===== src/rtl/addsub_pkg.sv =====
// Shared types for the multi-cycle add/subtract unit.
package addsub_pkg;
  typedef enum logic [1:0] {OP_ADD = 2'b00, OP_SUB = 2'b01, OP_ADDS = 2'b10, OP_SUBS = 2'b11} op_t;
  typedef enum logic [1:0] {IDLE = 2'b00, RUN = 2'b01, DONE = 2'b10} state_t;
endpackage


===== src/rtl/addsub_chunk.sv =====
// K-bit combinational adder slice; also exposes the carry into its top bit
// so the last slice can produce the signed-overflow flag.
module addsub_chunk #(
  parameter int K = 4
) (
  input  logic [K-1:0] x,
  input  logic [K-1:0] y,
  input  logic         cin,
  output logic [K-1:0] sum,
  output logic         cout,
  output logic         c_msb
);
  logic [K:0] t;

  assign t     = {1'b0, x} + {1'b0, y} + {{K{1'b0}}, cin};
  assign sum   = t[K-1:0];
  assign cout  = t[K];
  assign c_msb = t[K-1] ^ x[K-1] ^ y[K-1];
endmodule


===== src/rtl/addsub_seq.sv =====
// Multi-cycle add/subtract: K bits per cycle, LSB chunk first, with
// carry/overflow/zero/negative flags and optional signed saturation.
module addsub_seq
  import addsub_pkg::*;
#(
  parameter int N = 16,
  parameter int K = 4
) (
  input  logic         clk,
  input  logic         rst,
  input  logic         in_valid,
  output logic         in_ready,
  input  logic [N-1:0] a,
  input  logic [N-1:0] b,
  input  logic [1:0]   op,
  output logic         out_valid,
  input  logic         out_ready,
  output logic [N-1:0] s,
  output logic         cout,
  output logic         ovf,
  output logic         zero,
  output logic         neg
);
  localparam int NC = N / K;
  localparam int CW = (NC > 1) ? $clog2(NC) : 1;

  if (N < 2) begin : g_bad_n
    $error("addsub_seq: N must be >= 2");
  end
  if (N % K != 0) begin : g_bad_k
    $error("addsub_seq: N must be a multiple of K");
  end

  state_t        st;
  logic [N-1:0]  a_sh, b_sh;
  logic          cy, a_msb, sat_en;
  logic [CW-1:0] cnt;
  logic [K-1:0]  ch_sum;
  logic          ch_co, ch_cm;
  logic [N-1:0]  res, sat, fin;
  logic          last, v;

  addsub_chunk #(.K(K)) u_chunk (
    .x     (a_sh[K-1:0]),
    .y     (b_sh[K-1:0]),
    .cin   (cy),
    .sum   (ch_sum),
    .cout  (ch_co),
    .c_msb (ch_cm)
  );

  // Result chunks enter at the top and shift down, so after NC cycles
  // the first chunk sits in the LSBs.
  if (K == N) begin : g_one
    assign res = ch_sum;
  end else begin : g_multi
    logic [N-K-1:0] acc_hi;
    assign res = {ch_sum, acc_hi};
    always_ff @(posedge clk)
      if (st == RUN) acc_hi <= res[N-1:K];
  end

  assign last      = (cnt == CW'(NC - 1));
  assign v         = ch_cm ^ ch_co;
  assign sat       = a_msb ? {1'b1, {(N-1){1'b0}}} : {1'b0, {(N-1){1'b1}}};
  assign fin       = (sat_en && v) ? sat : res;
  assign in_ready  = (st == IDLE);
  assign out_valid = (st == DONE);

  always_ff @(posedge clk) begin
    if (rst) begin
      st     <= IDLE;
      a_sh   <= '0;
      b_sh   <= '0;
      cy     <= 1'b0;
      a_msb  <= 1'b0;
      sat_en <= 1'b0;
      cnt    <= '0;
      s      <= '0;
      cout   <= 1'b0;
      ovf    <= 1'b0;
      zero   <= 1'b0;
      neg    <= 1'b0;
    end else begin
      case (st)
        IDLE: if (in_valid) begin
          a_sh   <= a;
          b_sh   <= b ^ {N{op[0]}};
          cy     <= op[0];
          a_msb  <= a[N-1];
          sat_en <= op[1];
          cnt    <= '0;
          st     <= RUN;
        end
        RUN: begin
          a_sh <= a_sh >> K;
          b_sh <= b_sh >> K;
          cy   <= ch_co;
          cnt  <= cnt + CW'(1);
          if (last) begin
            s    <= fin;
            cout <= ch_co;
            ovf  <= v;
            zero <= (fin == '0);
            neg  <= fin[N-1];
            st   <= DONE;
          end
        end
        DONE: if (out_ready) st <= IDLE;
        default: st <= IDLE;
      endcase
    end
  end
endmodule

===== config.mk =====
export PLATFORM = asap7
export DESIGN_NAME = addsub_seq
export DESIGN_NICKNAME = d
export VERILOG_FILES = /design/src/rtl/addsub_pkg.sv /design/src/rtl/addsub_chunk.sv /design/src/rtl/addsub_seq.sv
export SDC_FILE = /design/constraint.sdc
export NUM_CORES = 1
export LEC_CHECK = 0
export BUFFER_PORTS_ARGS = -buffer_cell BUFx2_ASAP7_75t_R
export CORE_AREA = 1 1 11.2 11.4
export CORNER = BC
export CTS_CLUSTER_SIZE = 30
export DETAILED_ROUTE_END_ITERATION = 7
export DIE_AREA = 0 0 12.2 12.4
export PLACE_DENSITY = 0.83
export SLEW_MARGIN = 20
export SYNTH_ARGS = -nofsm -noshare
export SYNTH_HDL_FRONTEND = slang
export SYNTH_SLANG_ARGS = --single-unit

===== constraint.sdc =====
# times in ps, capacitances in fF
create_clock -name clk -period 332 [get_ports clk]
set_input_delay 66.4 -clock clk [delete_from_list [all_inputs] [get_ports clk]]
set_output_delay 66.4 -clock clk [all_outputs]
set_load 1 [all_outputs]

==> results of run 1 <==
==> registers in the layout, summed over array words and instances (netlist names), 2 cells and up <==
name            cells
a_sh               16
b_sh               16
s                  16
g_multi.acc_hi     12
cnt                 2
st                  2
==> cell type report <==
type / instances / area share [%]
clock buffers: 12 / 1.786
flip-flops and latches: 70 / 36.24
clock inverters: 4 / 0.6213
multi-input cells: 221 / 46.96
inverters: 31 / 2.407
well taps: 76 / 3.935
repair buffers: 61 / 8.051
==> cells in the mapped netlist, types with 3 or more instances <==
cell / count
AO32x1: 3
AOI221x1: 6
AOI21x1: 13
OR3x1: 7
BUFx2: 25
OAI22x1: 9
OA21x2: 9
AND2x2: 15
OR2x2: 12
AND3x1: 12
DFFHQNx1: 70
FAx1: 3
AOI211x1: 16
AO21x1: 8
OA222x2: 12
BUFx6f: 3
NOR2x1: 19
INVx1: 31
XNOR2x2: 18
NAND2x1: 27
OA211x2: 21
==> where the power goes <==
part,switching [W],internal (W)
clock network,0.000121,0.0000662
registers,0.0000275,0.000356
logic,0.0000695,0.0000830
total,0.000218,0.000505
==> worst max-delay path: cells and delay by family, from the launching register on <==
family	cells	cell delay [ps]
adders and majority gates	3	107
AOI/OAI and AO/OA	4	96
DFF	1	48
and+or+nand+nor	1	26
==> routing by layer <==
layer	wire length [um]	track usage, %	up-vias
M1	-	-	1306
M2	324	15.65	1771
M3	439	15.20	160
M4	75	2.395	38
M5	32	2.518	0
M6	0	0	0
M7	0	0	-
==> cells by family after synthesis <==
group	count (synthesis)	synth area share [%]
flops	70	40.37
buf+inv	60	7.324
simple gates	97	17.16
compound gates	101	27.65
xor+xnor	19	6.027
fa+ha+maj	4	1.471
==> worst max-delay path by stage <==
stage                     slack (ps)  cells past startpoint  endpoint
after floorplan                   57                     10     s[10]
after global placement            55                      8      zero
after detailed placement          49                      8      s[8]
after CTS                         49                      8      s[1]
after global routing              38                      8     s[11]
final                             46                      8      s[8]
==> through the flow <==
stage	setup slack (ps)	std cells
after floorplan	56.88	351
after global placement	55.43	459
after detailed placement	49.30	459
after CTS	49.23	475
after global routing	38.18	475
final	46.33	475
==> metrics.cfg, run 1 <==
[run_status]
status = completed

[route]
via_per_inst = 6.895
first_pass_iters = 4
wl_per_cell_um = 1.836
drt_iter0_markers = 83
routed_wl_um = 872
drc = 0
num_vias = 3275
ant_nets = 0

[die]
num_rows = 38
dieArea_sq_um = 151.3
fp.dieH_um = 12.40
dieWidth_um = 12.20
initial_core_util_pct = 48.54
core_sq_um = 104.2
ios = 60

[worst_setup_path]
cp_data_arrival_time_ps = 328
r2r_cells = 8
r2r-end = s[8]
critPathRequiredTime_ps = 374
critPathKind = reg2reg
slowest_delay_ps = 50
rrSetupSlack_ps = 46
crit_path_start_kind = register
r2r-start = b_sh[0]
cp-end-kind = register
worst_path_most_repeated_cell = FAx1
crit_slowest_cell = FAx1
cp_max_fo = 10
crit_chain = FAx1 > FAx1 > FAx1 > OR2x2 > AO211x2 > OA21x2 > OA21x2 > AOI221x1
startpoint = b_sh[0]

[global_route]
grt_util_all_layers_pct = 7.325
grt_pass1_wl_um = 1446
grt_pass1_vias = 3192
overflow = 0
grt_max_degree = 35

[yosys]
synthTopCellsByArea = DFFHQNx1 (40%), XNOR2x2 (5.7%), AOI211x1 (5.5%)
synth_top_area_share_pct = 40.37
async_flop_share_pct = 0
syn-instance-count = 351
ys_seq_elements = 70
syn_nets = 392
synth_area_sq_um = 50.56
yosysSeqAreaShare_pct = 40.37
ys.flop_type = DFFHQNx1
avgSynthCellArea_sq_um = 0.1441
ys_warn_count = 1
synth_cell_type_count = 31
synth.largest_area_cell = DFFHQNx1

[power]
p_leak_nw = 32.78
power.density_mw_per_mm2 = 12830
peakVddDrop_uv = 3201
power_w = 0.0007228

[clock_network]
cts_tree = done
max-clock-path-buffers = 2
hold_buffers = 0
cts_buffers = 9
cts_max_level = 3
cts-resized-gates = 0
postCtsSetupRepairBufs = 0
clk_transition_reported_paths_ps = 27
cts_num_sinks = 70
clock_latency_ps = 47
root_buffer = BUFx2

[sta]
tns_ps = 0
fin_hold_ws_ps = 34.77
setup_viol = 0
slew_viol_final = 0
hold_violations = 0
grt_setup_unrepaired = no
final.period_utilization_pct = 86.05
relSlewSlack_pct = 57.51
worstMarginPinSlew_ps = 136.0
post-route-min-period_ps = 285.7
fin_skew_ps = 4.200
fmax_mhz = 3501

[hold_path]
hold_depth = 3
hold_end = st[1]
hp-class = in2reg
min_from = out_ready

[job]
maxCapViolCount = 0

[place]
io_buffers = 59
routabilityCongestion = 0.5522
place_area_sq_um = 54.97
post-dp-hpwl_um = 639.2

[layout]
syn_to_final_growth_pct = 11.39
layout_commonest_cell = DFFHQNx1
final_cell_mix = DFFHQNx1 (70), BUFx2 (68), INVx1 (31)
drive_above_1_share_pct = 42.61
fillers = 543
antenna_cells = 0
utilization_pct = 54.07
multi_input_area_sq_um = 26.45
final_area_sq_um = 56.32
nets = 435
area.sequential_sq_um = 20.41

No activity file was read; power rests on OpenSTA's default activity.
==> run 2, diff against run 1 <==
==> constraint.sdc (replaced) <==
# times in ps, capacitances in fF
create_clock -name clk -period 332 [get_ports clk]
set_input_delay 33.2 -clock clk [delete_from_list [all_inputs] [get_ports clk]]
set_output_delay 33.2 -clock clk [all_outputs]
set_load 1 [all_outputs]
==> run 2 against run 1 <==
  * Register-to-register slack better by 3 ps
  * Fmax is 1.1% higher
  * Worst setup slack gained 3.1 ps
  * Core utilization increased by 0.98 points
  * Global-route usage shrank 0.065 points
  * Clock skew rose by 0.28 ps
  * Non-clock buffer count increased by 1
  * Routed wire length fell by 0.34%
  * Total power increased by 15%
  * Cell count increased by 0.21%
  * Critical path type unchanged
  * Highest routed layer unchanged
  * Sequential share of layout area is 0.65 points lower
==> metrics.cfg, run 2 (synthesis results as in run 1) <==
[clock_network]
clk_transition_reported_paths_ps = 28
clock_latency_ps = 48
hold_buffers = 1
cts-resized-gates = 0
cts_tree = done
cts_max_level = 3
postCtsSetupRepairBufs = 0
max-clock-path-buffers = 2
cts_num_sinks = 70
root_buffer = BUFx2
cts_buffers = 9

[sta]
slew_viol_final = 0
hold_violations = 0
worstMarginPinSlew_ps = 136.0
setup_viol = 0
final.period_utilization_pct = 85.12
relSlewSlack_pct = 57.51
grt_setup_unrepaired = no
finalWorstSetupSlack_ps = 49.39
fmax_mhz = 3538
tns_ps = 0
post-route-min-period_ps = 282.6
fin_skew_ps = 4.483

[worst_setup_path]
critPathRequiredTime_ps = 367
cp-end-kind = register
crit_path_start_kind = register
r2r-start = b_sh[0]
cp_data_arrival_time_ps = 318
r2r-end = s[1]
critPathKind = reg2reg
rrSetupSlack_ps = 49
r2r_cells = 8
cp_max_fo = 6

[die]
core_sq_um = 104.2
fp.dieH_um = 12.40
ios = 60
num_rows = 38
dieWidth_um = 12.20
initial_core_util_pct = 48.54
dieArea_sq_um = 151.3

[layout]
syn_to_final_growth_pct = 13.41
nets = 436
layout_commonest_cell = DFFHQNx1
antenna_cells = 0
reg_top3 = a_sh: 16 flops, b_sh: 16 flops, s: 16 flops
drive_above_1_share_pct = 42.75
final_cell_mix = DFFHQNx1 (70), BUFx2 (69), INVx1 (31)

[hold_path]
hp-class = in2reg
min_from = a[15]
hold_depth = 3
hold_end = a_msb

[route]
ant_nets = 0
via_per_inst = 6.893
wl_m3_um = 436
m2Wirelength_um = 324
wl_m4_um = 72
num_vias = 3281
drt_iter0_markers = 136
drc = 0
first_pass_iters = 3
routed_wl_um = 869
wl_per_cell_um = 1.826

[power]
peakVddDrop_uv = 5098
p_leak_nw = 33.92
power.density_mw_per_mm2 = 14440

[place]
io_buffers = 59
post-dp-hpwl_um = 633.8
routabilityCongestion = 0.5490
pre_cts_slack_ps = 50.25

[global_route]
grt_pass1_wl_um = 1432
grt_max_degree = 35
grt_pass1_vias = 3194
grt_util_all_layers_pct = 7.260
overflow = 0

[run_status]
status = completed

[job]
maxCapViolCount = 0

-- run 2: cell types whose count changed in the layout (fill, tap and decap cells not counted), sizes merged --
cell,previous run,this run
BUF,73,75
INV,35,34
-- run 2: final cells by class --
class	instances	area [sq um]
multi-input cells	221	26.45
inverters	31	1.356
clock buffers	13	1.997
fillers	529	46.82
well taps	76	2.216
repair buffers	62	4.607
flip-flops and latches	70	20.41
clock inverters	3	0.3062
-- run 2: worst max-delay path, stage by stage (launching register included) --
cell and delay (ps):
DFFHQNx1 48, FAx1 26, FAx1 29, FAx1 50
OR3x1 23, AOI211x1 8, AO21x1 24, OR3x1 42
OAI22x1 19
-- run 2: worst max path at each step --
| stage | slack [ps] | end | startpoint | cells past startpoint |
|---|---|---|---|---|
| after floorplan | 57 | s[10] | b_sh[0] | 10 |
| after global placement | 55 | zero | b_sh[0] | 8 |
| after detailed placement | 50 | s[14] | b_sh[0] | 8 |
| after CTS | 49 | s[1] | b_sh[0] | 8 |
| after global routing | 39 | s[4] | b_sh[0] | 8 |
| final | 49 | s[1] | b_sh[0] | 8 |
-- run 2: power by group --
part / switching [W] / internal (W) / leakage (nW)
Combinational: 0.0000695 / 0.0000833 / 20.7
Clock: 0.000127 / 0.000164 / 2.01
Sequential: 0.0000275 / 0.000356 / 11.2
Total: 0.000224 / 0.000604 / 33.9
-- run 2: stage by stage --
stage	hold slack [ps]	instances	instance area (sq um)	utilization [%]	power [W]
final	3.679	476	57.34	55.05	0.0008280
after CTS	2.189	476	57.34	55.05	0.0008295
after global routing	1.585	476	57.34	55.05	0.0008469
after detailed placement	35.53	459	54.97	52.77	0.0005475
after floorplan	34.43	351	50.56	-	0.0005260
after global placement	35.32	459	54.97	52.77	0.0005455
-- run 2: layer usage --
metal | track usage, % | share of wire, % | vias to the layer above
M7 | 0 | 0 | -
M3 | 14.67 | 50 | 149
M2 | 15.17 | 37 | 1787
M6 | 0 | 0 | 0
M4 | 2.895 | 8.3 | 37
M5 | 2.850 | 4.0 | 0
M1 | - | - | 1308
==> run 3, diff against run 2 <==
- CORE_AREA: 1 1 11.2 11.4 -> 1 1 10.6 10.8
- DIE_AREA: 0 0 12.2 12.4 -> 0 0 11.6 11.8
- PLACE_DENSITY: 0.83 -> 0.9
==> run 3 against run 2 <==
  * Hold slack worse by 0.15 ps
  * Global-route usage increased by 0.64 points
  * Highest routed layer unchanged
  * Sequential share of layout area is 0.16 points higher
  * Clock power fell by 6.8%
  * Via count rose by 0.15%
  * Clock skew decreased by 0.37 ps
  * Total power decreased by 2.4%
  * Combinational power about the same
  * Critical path depth is the same
==> metrics.cfg, run 3 (synthesis results as in run 1) <==
[run_status]
status = completed

[power]
intPower_w = 0.0005904
p_leak_nw = 33.69
power_frac_clock_pct = 33.7
peakVddDrop_uv = 4532
p_switching_w = 0.0002177
switching_share_pct = 26.94
seqPwrFrac_pct = 47.4
pwr-share-comb_pct = 18.9
power.density_mw_per_mm2 = 14160

[hold_path]
min_from = a[15]
hp-class = in2reg

[route]
num_vias = 3286
first_pass_iters = 4
ant_nets = 0
routed_wl_um = 859
via_per_inst = 6.947
wl_per_cell_um = 1.816
drt_iter0_markers = 88
drc = 0

[layout]
antenna_cells = 0
final_cell_mix = DFFHQNx1 (70), BUFx2 (70), INVx1 (31)
nets = 437
syn_to_final_growth_pct = 12.89
reg_top3 = a_sh: 16 flops, b_sh: 16 flops, s: 16 flops
final_area_sq_um = 57.08
drive_above_1_share_pct = 42.89

[worst_setup_path]
rrSetupSlack_ps = 46
crit_slowest_cell = FAx1
critPathKind = reg2reg
slowest_delay_ps = 51
r2r-end = s[4]
crit_path_start_kind = register
startpoint = a_sh[0]
cp-end-kind = register
cp_data_arrival_time_ps = 319
crit_chain = FAx1 > FAx1 > FAx1 > OR3x1 > AOI211x1 > AO21x1 > OR3x1 > OAI22x1
cp_max_fo = 6
r2r_cells = 8
r2r-start = a_sh[0]
critPathCapture = s[4]
critPathRequiredTime_ps = 366
worst_path_most_repeated_cell = FAx1

[place]
io_buffers = 59
routabilityCongestion = 0.5756
post-dp-hpwl_um = 624.6
place_area_sq_um = 54.88

[sta]
worstMarginPinSlew_ps = 128.8
grt_setup_unrepaired = no
fin_skew_ps = 4.113
final.period_utilization_pct = 86.02
slew_viol_final = 0
fmax_mhz = 3502
hold_violations = 0
post-route-min-period_ps = 285.6
setup_viol = 0
relSlewSlack_pct = 59.75
tns_ps = 0

[clock_network]
cts_num_sinks = 70
root_buffer = BUFx2
max-clock-path-buffers = 2
cts_tree = done
cts-resized-gates = 0
clk_transition_reported_paths_ps = 28
cts_max_level = 3
cts_buffers = 9
clock_latency_ps = 47

[die]
dieWidth_um = 11.60
core_sq_um = 92.90
ios = 60
dieArea_sq_um = 136.9
initial_core_util_pct = 54.42
num_rows = 36
fp.dieH_um = 11.80

[global_route]
overflow = 0
grt_pass1_vias = 3154
grt_util_all_layers_pct = 7.900
grt_max_degree = 40
grt_pass1_wl_um = 1397

[job]
maxCapViolCount = 0

run 3: cell count changes in the layout (fill, tap and decap cells not counted):
cell,previous run,this run
BUFx6f,1,0
BUFx4f,0,1
BUFx12,2,1
BUFx2,69,70
INVx6,2,0
INVx5,0,1
BUFx3,1,3
run 3: power by group through the flow:
stage	logic (W)	clock network (W)	registers, W
after floorplan	0.000135	0	0.000391
after global placement	0.000150	0	0.000395
after detailed placement	0.000152	0	0.000395
after CTS	0.000153	0.000272	0.000383
after global routing	0.000159	0.000281	0.000384
final	0.000153	0.000272	0.000383
run 3: layer usage:
| metal | share of wire, % | routed length (um) | GRT usage (%) | vias to the layer above |
|---|---|---|---|---|
| M7 | 0 | 0 | 0 | - |
| M6 | 0 | 0 | 0 | 0 |
| M5 | 3.3 | 28 | 1.992 | 0 |
| M4 | 8.5 | 73 | 3.548 | 39 |
| M3 | 53 | 452 | 17.02 | 161 |
| M2 | 36 | 305 | 15.91 | 1776 |
| M1 | - | - | - | 1310 |
run 3: final cells by class:
type,instances,area (sq um)
multi-input combinational,221,26.45
inverter,31,1.356
clock inverter,2,0.1750
fill,447,35.82
clock buffer,14,1.954
tap,72,2.100
timing repair buffer,63,4.636
sequential,70,20.41
run 3: how the worst min path moves through the flow:
stage,cells after the start,slack [ps],to
4_1_cts,3,1,st[1]
2_1_floorplan,1,34,s[0]
6_report,3,4,a_msb
3_5_place_dp,1,36,s[11]
5_1_grt,3,2,a_msb
3_3_place_gp,1,35,s[3]
run 3: worst max-delay path, delay by kind of cell (launching register included):
family	cells	cell delay, ps
fa+ha+maj	3	106
flops	1	48
simple gates	2	64
compound gates	3	51
run 3: through the flow:
step / power, W / hold slack [ps] / worst slack, ps / instances / util, %
detailed placement: 0.0005474 / 35.55 / 49.78 / 456 / 59.07
finish: 0.0008081 / 3.525 / 46.41 / 473 / 61.44
global placement: 0.0005448 / 35.26 / 55.55 / 456 / 59.07
global route: 0.0008249 / 1.973 / 39.00 / 473 / 61.44
floorplan: 0.0005260 / 34.43 / 56.88 / 351 / -
CTS: 0.0008077 / 1.121 / 48.93 / 472 / 61.36
run 3: what timing repair did:
action                                  CTS  global route
hold buffers                              0             1
setup buffers                             0             0
endpoints found under the setup margin    0             0
endpoints found under the hold margin     0             1
